--- config.mk ---
export PLATFORM = ihp-sg13g2
export DESIGN_NAME = cybercobra_mc
export DESIGN_NICKNAME = d
export VERILOG_FILES = /design/src/rtl/cybercobra_mc.sv
export SDC_FILE = /design/constraint.sdc
export NUM_CORES = 2
export LEC_CHECK = 0
export ABC_AREA = 1
export BUFFER_PORTS_ARGS = -buffer_cell sg13g2_buf_2
export CORE_MARGIN = 25
export CORE_UTILIZATION = 40
export CTS_CLUSTER_DIAMETER = 50
export DETAILED_ROUTE_END_ITERATION = 6
export GPL_ROUTABILITY_DRIVEN = 0
export GPL_TIMING_DRIVEN = 1
export PLACE_DENSITY = 0.59
export RECOVER_POWER = 100
export SLEW_MARGIN = 20
export SYNTH_ARGS = -nofsm -noshare
export SYNTH_HDL_FRONTEND = slang
export SYNTH_SLANG_ARGS = --single-unit
--- constraint.sdc ---
create_clock -name clk_i -period 5.5 [get_ports clk_i]
set_input_delay 1.1 -clock clk_i [delete_from_list [all_inputs] [get_ports clk_i]]
set_output_delay 1.1 -clock clk_i [all_outputs]
set_load 0.02 [all_outputs]
--- src/rtl/cybercobra_mc.sv ---
`default_nettype none
// ============================================================================
// Module   : cybercobra_mc
// Summary  : Parametrised multi-cycle CYBERcobra core. It fetches over a
//            req/ack handshake, reads switches over valid/ready, drives a
//            strobed output register and stops in a halt state.
// Options  : CYBERCOBRA_RETIRE_CNT_EN enables the 32-bit retired-instruction
//            counter. When the macro is undefined, retired_o is tied to 0.
// Revision : 1.0 - initial release
// ============================================================================
module cybercobra_mc #(
  parameter int              DATA_W   = 32,
  parameter int              NREGS    = 32,
  parameter int              PC_W     = 32,
  parameter logic [PC_W-1:0] RESET_PC = '0
) (
  input  logic              clk_i,
  input  logic              rst_ni,
  output logic              imem_req_o,
  output logic [PC_W-1:0]   imem_addr_o,
  input  logic              imem_ack_i,
  input  logic [31:0]       imem_rdata_i,
  input  logic [15:0]       sw_i,
  input  logic              sw_valid_i,
  output logic              sw_ready_o,
  output logic [DATA_W-1:0] out_o,
  output logic              out_valid_o,
  output logic              halted_o,
  output logic [31:0]       retired_o
);

  localparam int SHW = $clog2(DATA_W);

  typedef enum logic [1:0] {
    S_FETCH   = 2'd0,
    S_EXEC    = 2'd1,
    S_WAIT_IN = 2'd2,
    S_HALT    = 2'd3
  } state_t;

  state_t              state_q, state_d;
  logic [PC_W-1:0]     pc_q, pc_d;
  logic [31:0]         ir_q;
  logic [DATA_W-1:0]   out_q;
  logic                out_valid_q;

  // Instruction fields
  logic                j_w, b_w;
  logic [1:0]          ws_w;
  logic [4:0]          aluop_w, ra1_w, ra2_w, wa_w;
  logic [7:0]          off_w;

  assign j_w     = ir_q[31];
  assign b_w     = ir_q[30];
  assign ws_w    = ir_q[29:28];
  assign aluop_w = ir_q[27:23];
  assign ra1_w   = ir_q[22:18];
  assign ra2_w   = ir_q[17:13];
  assign off_w   = ir_q[12:5];
  assign wa_w    = ir_q[4:0];

  // Register file: one read port per operand, one write port
  logic [DATA_W-1:0]   rf_rd [32];
  logic                rf_we;
  logic [DATA_W-1:0]   rf_wdata;

  // x0 and addresses beyond NREGS have no storage and read as zero
  for (genvar gi = 0; gi < 32; gi++) begin : g_rf
    if (gi == 0 || gi >= NREGS) begin : g_zero
      assign rf_rd[gi] = '0;
    end else begin : g_reg
      logic [DATA_W-1:0] reg_q;
      // Register gi captures the write port when it is the target
      always_ff @(posedge clk_i or negedge rst_ni) begin
        if (!rst_ni) begin
          reg_q <= '0;
        end else if (rf_we && (wa_w == 5'(gi))) begin
          reg_q <= rf_wdata;
        end
      end
      assign rf_rd[gi] = reg_q;
    end
  end

  logic [DATA_W-1:0]   op_a, op_b;
  logic [SHW-1:0]      shamt;
  assign op_a  = rf_rd[ra1_w];
  assign op_b  = rf_rd[ra2_w];
  assign shamt = op_b[SHW-1:0];

  logic [DATA_W-1:0]   alu_res;
  logic                alu_flag;
  logic                lts, ltu;
  assign lts = $signed(op_a) < $signed(op_b);
  assign ltu = op_a < op_b;

  // ALU: data ops give a result, compare ops give the branch flag
  always_comb begin
    alu_res  = '0;
    alu_flag = 1'b0;
    case (aluop_w)
      5'b00000: alu_res = op_a + op_b;
      5'b01000: alu_res = op_a - op_b;
      5'b00001: alu_res = op_a << shamt;
      5'b00010: alu_res = {{(DATA_W-1){1'b0}}, lts};
      5'b00011: alu_res = {{(DATA_W-1){1'b0}}, ltu};
      5'b00100: alu_res = op_a ^ op_b;
      5'b00101: alu_res = op_a >> shamt;
      5'b01101: alu_res = $unsigned($signed(op_a) >>> shamt);
      5'b00110: alu_res = op_a | op_b;
      5'b00111: alu_res = op_a & op_b;
      5'b11100: alu_flag = lts;
      5'b11110: alu_flag = ltu;
      5'b11101: alu_flag = ~lts;
      5'b11111: alu_flag = ~ltu;
      5'b11000: alu_flag = (op_a == op_b);
      5'b11001: alu_flag = (op_a != op_b);
      default: begin
        alu_res  = '0;
        alu_flag = 1'b0;
      end
    endcase
  end

  logic [PC_W-1:0]     pc_plus4, pc_target;
  logic [DATA_W-1:0]   imm_ext, sw_ext;
  assign pc_plus4  = pc_q + PC_W'(4);
  assign pc_target = pc_q + {{(PC_W-10){off_w[7]}}, off_w, 2'b00};
  assign imm_ext   = {{(DATA_W-23){ir_q[27]}}, ir_q[27:5]};
  assign sw_ext    = {{(DATA_W-16){sw_i[15]}}, sw_i};

  logic                out_load;
  logic                sw_ready;

  // Next-state, next-PC and register-write decode
  always_comb begin
    state_d  = state_q;
    pc_d     = pc_q;
    rf_we    = 1'b0;
    rf_wdata = '0;
    out_load = 1'b0;
    sw_ready = 1'b0;
    case (state_q)
      S_FETCH: begin
        if (imem_ack_i) state_d = S_EXEC;
      end
      S_EXEC: begin
        if (j_w) begin
          if (off_w == 8'd0) begin
            state_d = S_HALT;
          end else begin
            pc_d    = pc_target;
            state_d = S_FETCH;
          end
        end else if (b_w) begin
          pc_d    = alu_flag ? pc_target : pc_plus4;
          state_d = S_FETCH;
        end else begin
          case (ws_w)
            2'd0: begin
              rf_we    = 1'b1;
              rf_wdata = imm_ext;
              pc_d     = pc_plus4;
              state_d  = S_FETCH;
            end
            2'd1: begin
              rf_we    = 1'b1;
              rf_wdata = alu_res;
              pc_d     = pc_plus4;
              state_d  = S_FETCH;
            end
            2'd2: begin
              sw_ready = 1'b1;
              if (sw_valid_i) begin
                rf_we    = 1'b1;
                rf_wdata = sw_ext;
                pc_d     = pc_plus4;
                state_d  = S_FETCH;
              end else begin
                state_d  = S_WAIT_IN;
              end
            end
            default: begin
              out_load = 1'b1;
              pc_d     = pc_plus4;
              state_d  = S_FETCH;
            end
          endcase
        end
      end
      S_WAIT_IN: begin
        sw_ready = 1'b1;
        if (sw_valid_i) begin
          rf_we    = 1'b1;
          rf_wdata = sw_ext;
          pc_d     = pc_plus4;
          state_d  = S_FETCH;
        end
      end
      default: begin
        state_d = S_HALT;
      end
    endcase
  end

  // State, PC, instruction register and output port
  always_ff @(posedge clk_i or negedge rst_ni) begin
    if (!rst_ni) begin
      state_q     <= S_FETCH;
      pc_q        <= RESET_PC;
      ir_q        <= '0;
      out_q       <= '0;
      out_valid_q <= 1'b0;
    end else begin
      state_q     <= state_d;
      pc_q        <= pc_d;
      out_valid_q <= out_load;
      if (state_q == S_FETCH && imem_ack_i) ir_q  <= imem_rdata_i;
      if (out_load)                         out_q <= op_a;
    end
  end

`ifdef CYBERCOBRA_RETIRE_CNT_EN
  logic [31:0] retired_q;
  logic        retire;
  // An instruction completes exactly when EXEC or WAIT_IN hands back to FETCH
  assign retire = (state_q == S_EXEC || state_q == S_WAIT_IN) && (state_d == S_FETCH);

  // Free-running retired-instruction counter, wraps at 2^32
  always_ff @(posedge clk_i or negedge rst_ni) begin
    if (!rst_ni) begin
      retired_q <= '0;
    end else if (retire) begin
      retired_q <= retired_q + 32'd1;
    end
  end
  assign retired_o = retired_q;
`else
  assign retired_o = '0;
`endif

  assign imem_req_o  = (state_q == S_FETCH);
  assign imem_addr_o = pc_q;
  assign sw_ready_o  = sw_ready;
  assign out_o       = out_q;
  assign out_valid_o = out_valid_q;
  assign halted_o    = (state_q == S_HALT);

endmodule
`default_nettype wire

--- ihp-sg13g2_excerpts/config.mk ---
# Some lines of ihp-sg13g2/config.mk
# A value set with ?= is a default, which the design's own settings replace.
export DONT_USE_CELLS += \
sg13g2_lgcp_1 \
sg13g2_sighold \
sg13g2_slgcp_1 \
sg13g2_dfrbp_2
export CORE_MARGIN ?= 17.5
export PLACE_DENSITY ?= 0.65
export MIN_ROUTING_LAYER    ?= Metal2
export MAX_ROUTING_LAYER    ?= Metal5
--- ihp-sg13g2_excerpts/tech.lef ---
# Some lines of ihp-sg13g2/lef/sg13g2_tech.lef
LAYER Metal1
  TYPE ROUTING ;
  DIRECTION HORIZONTAL ;
  PITCH 0.42 ;
  WIDTH 0.16 ;
END Metal1
LAYER Metal2
  TYPE ROUTING ;
  DIRECTION VERTICAL ;
  PITCH 0.48 ;
  WIDTH 0.20 ;
END Metal2
LAYER Metal3
  TYPE ROUTING ;
  DIRECTION HORIZONTAL ;
  PITCH 0.42 ;
  WIDTH 0.20 ;
END Metal3
LAYER Metal4
  TYPE ROUTING ;
  DIRECTION VERTICAL ;
  PITCH 0.48 ;
  WIDTH 0.20 ;
END Metal4
LAYER Metal5
  TYPE ROUTING ;
  DIRECTION HORIZONTAL ;
  PITCH 0.42 ;
  WIDTH 0.20 ;
END Metal5
# Some lines of ihp-sg13g2/lef/sg13g2_stdcell.lef
SITE CoreSite
  CLASS CORE ;
  SIZE 0.48 BY 3.78 ;
END CoreSite
--- ihp-sg13g2_excerpts/setRC.tcl ---
# Some lines of ihp-sg13g2/setRC.tcl
# kohm/um and pF/um, for estimates until the routed wires are extracted.
set_layer_rc -layer Metal2 -resistance 2.53519E-03 -capacitance 1.69121E-04
set_layer_rc -layer Metal3 -resistance 1.54329E-03 -capacitance 1.82832E-04
set_layer_rc -layer Metal4 -resistance 6.31424E-04 -capacitance 1.66454E-04
set_layer_rc -layer Metal5 -resistance 6.84051E-04 -capacitance 8.57431E-05
set_wire_rc -signal -resistance 2.07259E-03 -capacitance 1.73072E-04
set_wire_rc -clock -resistance 2.48603E-03 -capacitance 1.44812E-04
--- ihp-sg13g2_excerpts/cells.lib ---
/* An excerpt, not the whole library; the values are those that the flow read. It holds, for a
   selection of cell families, the type with the most total area after synthesis. Some cells of the
   worst setup path after synthesis are included. Delay tables are given for some arcs of that path,
   cut to the rows and columns near its slews and loads. The other tables are samples, cut to their
   first index points. Everything else is left out. */
/* ihp-sg13g2/lib/sg13g2_stdcell_typ_1p20V_25C.lib */
library (sg13g2_stdcell_typ_1p20V_25C) {
  delay_model : table_lookup;
  capacitive_load_unit (1,pf);
  leakage_power_unit : "1pW";
  time_unit : "1ns";
  voltage_unit : "1V";
  nom_temperature : 25;
  nom_voltage : 1.2;
  operating_conditions (sg13g2_stdcell_typ_1p20V_25C) {
    process : 1;
    temperature : 25;
    voltage : 1.2;
  }
  lu_table_template (TIMING_DELAY_7x7ds1) {
    variable_1 : input_net_transition;
    variable_2 : total_output_net_capacitance;
  }
  power_lut_template (passive_POWER_7x1ds1) {
    variable_1 : input_transition_time;
  }
  cell (sg13g2_a21oi_1) {
    area : 9.072;
    cell_leakage_power : 114.477;
    pin (Y) {
      direction : "output";
      function : "!((A1*A2)+B1)";
      max_capacitance : 0.3;
    }
    pin (A1) {
      direction : "input";
      capacitance : 0.00301392;
    }
    pin (A2) {
      direction : "input";
      capacitance : 0.00304949;
    }
    pin (B1) {
      direction : "input";
      capacitance : 0.00287829;
    }
  }
  cell (sg13g2_buf_16) {
    area : 45.36;
    cell_leakage_power : 1385.39;
    pin (X) {
      direction : "output";
      function : "A";
      max_capacitance : 4.8;
      timing () {
        related_pin : "A";
        timing_sense : positive_unate;
        timing_type : combinational;
        cell_rise (TIMING_DELAY_7x7ds1) {
          index_1 ("0.0186, 0.0966");
          index_2 ("0.001, 0.3744, 0.624");
          values ( \
            "0.0559696, 0.129942, 0.174003", \
            "0.09361, 0.168776, 0.212744" \
          );
        }
        cell_fall (TIMING_DELAY_7x7ds1) {
          index_1 ("0.0186, 0.0966, 0.174");
          index_2 ("0.001, 0.3744");
          values ( \
            "0.0631229, 0.12956", \
            "0.100157, 0.167888", \
            "0.124746, 0.194519" \
          );
        }
      }
    }
    pin (A) {
      direction : "input";
      capacitance : 0.0170499;
    }
  }
  cell (sg13g2_buf_8) {
    area : 23.5872;
    pin (X) {
      direction : "output";
      function : "A";
      max_capacitance : 2.4;
      timing () {
        related_pin : "A";
        timing_sense : positive_unate;
        timing_type : combinational;
        cell_rise (TIMING_DELAY_7x7ds1) {
          index_1 ("0.0186, 0.0966, 0.174");
          index_2 ("0.001, 0.1872");
          values ( \
            "0.0558704, 0.128711", \
            "0.0936785, 0.167695", \
            "0.118276, 0.194256" \
          );
        }
      }
    }
    pin (A) {
      direction : "input";
      capacitance : 0.00856578;
    }
  }
  cell (sg13g2_dfrbpq_1) {
    area : 48.9888;
    cell_leakage_power : 510.516;
    pin (Q) {
      direction : "output";
      function : "IQ";
      max_capacitance : 0.3;
      timing () {
        related_pin : "CLK";
        timing_sense : non_unate;
        timing_type : rising_edge;
        cell_fall (TIMING_DELAY_7x7ds1) {
          index_1 ("0.0186, 0.0966");
          index_2 ("0.001, 0.0234");
          values ( \
            "0.154285, 0.209118", \
            "0.191894, 0.246853" \
          );
        }
      }
    }
    pin (CLK) {
      direction : "input";
      capacitance : 0.00276968;
      internal_power () {
        rise_power (passive_POWER_7x1ds1) {
          index_1 ("0.0186, 0.0966, 0.174");
          values ( \
            "0.0110468, 0.0106605, 0.0106869" \
          );
        }
      }
    }
    pin (D) {
      direction : "input";
      capacitance : 0.00141962;
    }
    pin (RESET_B) {
      direction : "input";
      capacitance : 0.00508666;
    }
    ff (IQ,IQN) {
      clear : "RESET_B'";
      clocked_on : "CLK";
      next_state : "D";
    }
  }
  cell (sg13g2_nand2_2) {
    area : 10.8864;
    pin (Y) {
      direction : "output";
      function : "!(A*B)";
      max_capacitance : 0.6;
      timing () {
        related_pin : "A";
        timing_sense : negative_unate;
        timing_type : combinational;
        cell_rise (TIMING_DELAY_7x7ds1) {
          index_1 ("0.0186, 0.0966");
          index_2 ("0.001, 0.0468");
          values ( \
            "0.0204448, 0.0866931", \
            "0.0389719, 0.129352" \
          );
        }
      }
    }
    pin (A) {
      direction : "input";
      capacitance : 0.00559162;
    }
    pin (B) {
      direction : "input";
      capacitance : 0.00571313;
    }
  }
  cell (sg13g2_nand3_1) {
    area : 9.072;
    pin (Y) {
      direction : "output";
      function : "!(A*B*C)";
      max_capacitance : 0.3;
      timing () {
        related_pin : "A";
        timing_sense : negative_unate;
        timing_type : combinational;
        cell_rise (TIMING_DELAY_7x7ds1) {
          index_1 ("0.0186, 0.0966");
          index_2 ("0.001, 0.0234");
          values ( \
            "0.0256186, 0.0893872", \
            "0.0492942, 0.132368" \
          );
        }
      }
      timing () {
        related_pin : "B";
        timing_sense : negative_unate;
        timing_type : combinational;
        cell_fall (TIMING_DELAY_7x7ds1) {
          index_1 ("0.0186, 0.0966, 0.174");
          index_2 ("0.001, 0.0234, 0.039");
          values ( \
            "0.0533148, 0.188643, 0.281644", \
            "0.0793009, 0.223065, 0.316535", \
            "0.0964369, 0.254611, 0.349713" \
          );
        }
      }
    }
    pin (A) {
      direction : "input";
      capacitance : 0.00287977;
    }
    pin (B) {
      direction : "input";
      capacitance : 0.00300949;
    }
    pin (C) {
      direction : "input";
      capacitance : 0.00297917;
    }
  }
  cell (sg13g2_nor2_1) {
    area : 7.2576;
    cell_leakage_power : 82.9235;
    pin (Y) {
      direction : "output";
      function : "!(A+B)";
      max_capacitance : 0.3;
    }
    pin (A) {
      direction : "input";
      capacitance : 0.00304068;
    }
    pin (B) {
      direction : "input";
      capacitance : 0.00291906;
    }
  }
  cell (sg13g2_o21ai_1) {
    area : 9.072;
    cell_leakage_power : 126.64;
    pin (Y) {
      direction : "output";
      function : "!((A1+A2)*B1)";
      max_capacitance : 0.3;
    }
    pin (A1) {
      direction : "input";
      capacitance : 0.00337155;
    }
    pin (A2) {
      direction : "input";
      capacitance : 0.0033406;
    }
    pin (B1) {
      direction : "input";
      capacitance : 0.00320963;
    }
  }
}
# Yosys cells after proc, flatten, opt, wreduce, memory -nomap -nowiden
# Index checks and enable logic that the tools add are counted.
# word_totals
ff_bits,1091
in_bits,52
output_inout_bits,100
elab_cells,192
# classes
order_cmp,4
mux,41
n_reduce_logical,41
n_bitwise,7
add_sub_neg,4
shift,3
n_eq_ne,56
# op_table
op,n
$mux W32,13
$bmux W32 S5,2
$pmux W32 S10,1
$pmux W32 S2,2
$eq A5 B5 Y1 const B,22
$pmux W32 S3,1
$add A32 B32 Y32,2
$lt A32 B32 Y1,2
$eq A5 B4 Y1 const B,10
$eq A5 B3 Y1 const B,8
$add A32 B3 Y32 const B,1
$and A32 B32 Y32,1
$eq A32 B32 Y1,1
$logic_and A1 B1 Y1,32
$ne A32 B32 Y1,1
$or A32 B32 Y32,1
$shl A32 B5 Y32,1
$shr A32 B5 Y32,1
$sshr A32 B5 Y32,1
$sub A32 B32 Y32,1
$xor A32 B32 Y32,1
$eq A5 B2 Y1 const B,4
$mux W2,7
$ge A6 B6 Y1 const B,2
other kinds (19),38

# Depth between registers and ports, before layout
# depth
ltp_word,11
mapped_depth,59
mapped_depth_nobuf,58

# Worst setup path before layout
# No wires, ideal clock.
# synth_path
path_kind,register -> register
startpoint,reg ir_q[15]
endpoint,reg pc_q[9] (netlist: imem_addr_o[9])
arrival_time_ps,3665
setup_time_ps,120
n_path_buf,25
path_slack_ps,1715
period_less_slack_ps,3785
t_required_ps,5380
stages_incl_launch_ff,49
path_cell_list,dfrbpq_1 buf_16 buf_16 buf_16 buf_16 buf_16 buf_16 buf_8 buf_16 buf_16 buf_16 buf_16 buf_16 buf_16 buf_8 buf_16 buf_16 buf_16 (+13 left out) a221oi_1 nand2_2 nand2_2 nand2_2 nand2_2 nand3_1 buf_8 nand3_1 nand3_1 buf_8 nand2_2 buf_8 buf_16 nand2_2 nand3_1 nand2_2 nand2_2 nand2_2
# synth_between
elab_chain_len,11
elab_cells_between_ends,15
classes_between,order compare (2); eq/ne (2); mux (8); bitwise (3)
# synth_rtl
element,line_no,rtl
"start, declared",43,logic [31:0] ir_q;
"start signal, assigned",218,if (state_q == S_FETCH && imem_ack_i) ir_q <= imem_rdata_i;
$not A5 Y6 (not written as such) (*),88,assign op_b = rf_rd[ra2_w];
$bmux W32 S5 (*),88,
$mux W32 (not written as such) (*) (2 in a row),88,
$lt A32 B32 Y1 (on tied branches),"95, 94",
$not A1 Y1 (on tied branches),"115, 114",
$pmux W1 S6 (*),101,case (aluop_w)
$mux W32 (*),156,pc_d = alu_flag ? pc_target : pc_plus4;
$mux W32 (*),155,end else if (b_w) begin
$mux W32 (*),148,if (j_w) begin
$pmux W32 S2 (*),143,case (state_q)
"end signal, assigned",216,pc_q <= pc_d;
"end, declared",42,"logic [PC_W-1:0] pc_q, pc_d;"
# Every way passes the cells marked *; elsewhere a longest branch is shown, timed or not. The select of a mux whose other input is x is not followed.
# A chain may end at the register's enable or synchronous reset.

# Worst setup path after layout
# layout_path
startpoint,reg ir_q[20]
endpoint,reg g_rf[30].g_reg.reg_q[29]
# layout_between
elab_chain_len,10
elab_cells_between_ends,17
classes_between,add/sub (2); shift (3); mux (8); bitwise (4)
# layout_rtl
element,line_no,rtl
$not A5 Y6 (not written as such) (*),87,assign op_a = rf_rd[ra1_w];
$bmux W32 S5 (*),87,
$mux W32 (not written as such) (*) (2 in a row),87,
$sub A32 B32 Y32 (tied with other cells),103,5'b01000: alu_res = op_a - op_b;
$pmux W32 S10 (*),101,
$pmux W32 S3 (*),159,case (ws_w)
$mux W32 (*),155,
$mux W32 (*),148,
$pmux W32 S2 (*),143,
"end signal, assigned",78,reg_q <= rf_wdata;
"end, declared",72,logic [DATA_W-1:0] reg_q;
# Marked as above.

# Use of the excerpt's cells after synthesis
# synth_cells_by_type
cell,n,total_area_um2
dfrbpq_1,1089,53348.8
a21oi_1,2145,19459.4
o21ai_1,1083,9825.0
nor2_1,1314,9536.5
buf_16,164,7439.0
buf_8,250,5896.8
nand3_1,533,4835.4
nand2_2,292,3178.8
other types (33),3281,27777.3
all cells,10151,141297.1

# Worst setup path after synthesis, arc by arc
# No wires, ideal clock.
# synth_launch
path_kind,register -> register
launch_clk_at_ns,0.0000
# synth_arcs
cell,arc,edge_in_out,input_transition_ns,load_cap_pF,arc_delay_ns
dfrbpq_1,CLK to Q,rise to fall,0.0000,0.0168,0.1839
buf_16,A to X,fall to fall,0.0597,0.0472,0.0909
buf_16,A to X,fall to fall,0.0261,0.0566,0.0766
buf_16,A to X,fall to fall,0.0267,0.0436,0.0746
buf_16,A to X,fall to fall,0.0244,0.0446,0.0736
buf_16,A to X,fall to fall,0.0245,0.0439,0.0736
buf_16,A to X,fall to fall,0.0243,0.0360,0.0721
buf_8,A to X,fall to fall,0.0229,0.0571,0.0849
buf_16,A to X,fall to fall,0.0368,0.0579,0.0819
buf_16,A to X,fall to fall,0.0273,0.0581,0.0774
buf_16,A to X,fall to fall,0.0270,0.0577,0.0772
buf_16,A to X,fall to fall,0.0270,0.0440,0.0748
(+25 left out),-,-,-,-,-
buf_8,A to X,fall to fall,0.0958,0.0112,0.1035
nand3_1,A to Y,fall to rise,0.0226,0.0031,0.0329
nand3_1,B to Y,rise to fall,0.0397,0.0084,0.1060
buf_8,A to X,fall to fall,0.0953,0.0161,0.1050
nand2_2,A to Y,fall to rise,0.0243,0.0087,0.0332
buf_8,A to X,rise to rise,0.0316,0.0520,0.0822
buf_16,A to X,rise to rise,0.0395,0.0568,0.0772
nand2_2,A to Y,rise to fall,0.0289,0.0028,0.0347
nand3_1,A to Y,fall to rise,0.0328,0.0057,0.0440
nand2_2,A to Y,rise to fall,0.0466,0.0055,0.0459
nand2_2,A to Y,fall to rise,0.0360,0.0057,0.0319
nand2_2,A to Y,rise to fall,0.0346,0.0014,0.0330
# synth_path_end
arrival_time_ns,3.6648
t_required_ns,5.3800
path_slack_ns,1.7152

==> run_results.csv <==
group,metric,value,unit
routing,via_per_inst,7.05,
die,start_util,40.4,%
timing,finalWorstSetupSlack,307,ps
critical_path,critPathKind,"flip-flop to flip-flop",
clocking,cts_root_buf,"buf_16",
timing,max_slew.worst_pin.slew,1160,ps
status,violations,"fanout limit",
timing,fmaxAchievable,0.193,GHz
critical_path,critPathCaptureType,"flip-flop",
synthesis,syn_inst,10200,
timing,setup_viol,0,
routing,dr_wl_metal3,197,mm
routing,wl_metal4,35.0,mm
pwr,combPwrFrac,45.3,%
synthesis,yosysTopAreaCell,"dfrbpq_1",
critical_path,crit_required,5830,ps
pwr,p_int,29.1,mW
timing,maxSlewViolCount,0,
layout,final_cells,11200,
pwr,p_sw_share,41.1,%
routing,wl_metal2,188,mm
critical_path,crit_top_cell,"nand2_1",
die,design.die.area,415000,um2
pwr,p_total,49.4,mW
global_route,antenna_found_initial,1,
critical_path,critPathLaunchType,"flip-flop",
synthesis,syn_avg_cell_area,13.9,um2
synthesis,ys_warn_count,1,
timing,drv_fanout,1,
synthesis,netlist_top_cells_count,"a21oi_1, nor2_1, dfrbpq_1, o21ai_1, nand2_1",
routing,wl,424,mm
synthesis,ys_top_cells_by_area,"dfrbpq_1, a21oi_1, o21ai_1, nor2_1, buf_16",
placement,dp.cells,10800,
synthesis,ys_types,41,
clocking,cts_buffer_depth,4,
global_route,busiest_layer,"Metal2",
timing,setup_tns,0,ps
routing,first_pass_iters,6,
synthesis,netlist_area,141000,um2
die,die_width,644,um
critical_path,arrival,5520,ps
die,io_pins,152,
die,taps,0,
pwr,p_clk_share,22.4,%
routing,drt-initial-drc-count,7010,
timing,skew,39.3,ps
die,core_area,350000,um2
timing,holdWs,292,ps
status,run_status,"complete, but fails checks",
synthesis,yosysSeqAreaShare,37.8,%
global_route,metal4_usage,1.32,%
layout,diodes,0,
synthesis,synthMostInstantiatedCell,"a21oi_1",
global_route,use_metal2,28.5,%
pwr,p_per_area,334,nW/um2
timing,fin_crit_sh,94.4,%
timing,report.final.hold_viol_count,0,
synthesis,ys_ff_latch,1089,
critical_path,cp_slowest_cell,"o21ai_1",
global_route,gr-total-overflow,0,
global_route,grt_use_total,12.7,%
routing,drcViolationCount,0,
routing,wl_per_cell,38.0,um
global_route,grt_pass1_vias,74000,
layout,drive_gt1_share,8.15,%
clocking,numCtsBuffers,248,
layout,syn_to_final_growth,4.85,%
clocking,clock-sinks,1089,
placement,dp_slack,145,ps
pwr,p_switching,20.3,mW
global_route,metal3_usage,21.4,%
pwr,pwr-share-seq,32.4,%
synthesis,yosysTopAreaCellShare,37.8,%
layout,layout.nets,11100,
placement,port_buffers,117,
critical_path,critPathMaxStageDelay,470,ps
placement,hpwl,331,mm
clocking,clock_latency,470,ps
timing,fin_crit,5190,ps
pwr,ir_drop,12.3,mV
synthesis,ys.flop_type,"dfrbpq_1",
die,die_height,644,um
run,cap_violations,0,
clocking,cts.reportedPaths.clkPinSlew,20,ps
global_route,grt_pass1_wl,604,mm
critical_path,crit_fanout,8,
routing,final_antenna_net_count,0,
timing,rsz0062_at_grt,"false",
worst_hold_path,hold_class,"flip-flop to flip-flop",
pwr,cellLeakagePower,13400,nW
die,rows,156,
clocking,cts_max_level,5,
timing,slew_headroom,53.7,%
clocking,cts_tree,"built",
routing,vias,78600,
global_route,grt_max_degree,17,
[flip-flops by register name, indices dropped and copies added, names as in the netlist]
register	flops
g_rf.g_reg.reg_q	992
ir_q	32
imem_addr_o	30
state_q	2
out_valid_o	1
out_o	32
[worst paths after layout]
path,slack (ps),startpoint,cells after the start,endpoint
worst max-delay path,310,ir_q[20],39,g_rf[30].g_reg.reg_q[29]
max in group asynchronous,2450,rst_ni,7,g_rf[7].g_reg.reg_q[5]
worst min register to register,290,g_rf[29].g_reg.reg_q[30],2,g_rf[29].g_reg.reg_q[30]
worst max register to register,310,ir_q[20],39,g_rf[30].g_reg.reg_q[29]
worst min-delay path,290,g_rf[29].g_reg.reg_q[30],2,g_rf[29].g_reg.reg_q[30]
min in group asynchronous,1380,rst_ni,1,g_rf[6].g_reg.reg_q[22]
[cell usage in the layout (no fill, tap or decap), types with 72 or more instances in the layout]
master / synthesis / final
a21oi_1: 2145 / 2153
a22oi_1: 126 / 126
buf_1: 352 / 1486
buf_16: 164 / 269
buf_2: 151 / 136
dfrbpq_1: 1089 / 1089
inv_1: 707 / 740
nand2_1: 982 / 1031
nand2_2: 292 / 243
nand2b_1: 146 / 146
nand3_1: 533 / 533
nand4_1: 72 / 72
nor2_1: 1314 / 1314
o21ai_1: 1083 / 1083
[critical path: cells and delay by family (launching register included)]
| family | cells | cell delay, ps |
|---|---|---|
| compound gates | 8 | 1290 |
| flops | 1 | 310 |
| simple gates | 24 | 1790 |
| buf+inv | 7 | 1700 |
[per-stage QoR]
| step | utilization (%) | cell area (um2) |
|---|---|---|
| after floorplan | - | 142000 |
| after global placement | 38.5 | 135000 |
| after detailed placement | 38.5 | 135000 |
| after CTS | 42.4 | 149000 |
| after global routing | 42.3 | 148000 |
| final | 42.3 | 148000 |
[cell families (layout without fill, tap and decap cells)]
group	Yosys count	count (layout)	share of synthesized area [%]
flip-flops	1089	1089	37.8
XOR/XNOR	93	93	0.955
multiplexers	24	24	0.308
buffers and inverters	1839	2814	16.9
other	1	34	0.00514
AND/OR/NAND/NOR	3587	3587	20.8
AO/OA/AOI/OAI	3518	3518	23.3
[power groups by stage]
stage / logic (mW) / registers (mW) / clock network [mW]
after floorplan: 18.2 / 15.5 / 0
after global placement: 21.6 / 16.0 / 0
after detailed placement: 21.8 / 16.0 / 0
after CTS: 21.9 / 16.0 / 11.0
after global routing: 24.3 / 16.2 / 11.4
final: 22.4 / 16.0 / 11.1
[layout make-up]
class,instances,area (um2)
Fill cell,22000,202000
Multi-Input combinational cell,7222,63800
Sequential cell,1089,53300
Clock buffer,311,13200
Timing Repair Buffer,1643,12400
Inverter,769,4430
Clock inverter,91,717
Tie cell,34,247
[what timing repair did]
action | CTS | global route
endpoints found under the setup margin | 0 | 125
hold buffers | 0 | 0
setup buffers | 0 | 6
gates resized for setup | 0 | 2
[per-layer routing]
metal | up-vias | part of all wire [%]
Metal5 | - | 0.71
Metal1 | 36500 | -
Metal3 | 4164 | 47
Metal4 | 211 | 8.3
Metal2 | 37800 | 44
No activity file was read; power rests on OpenSTA's default activity.
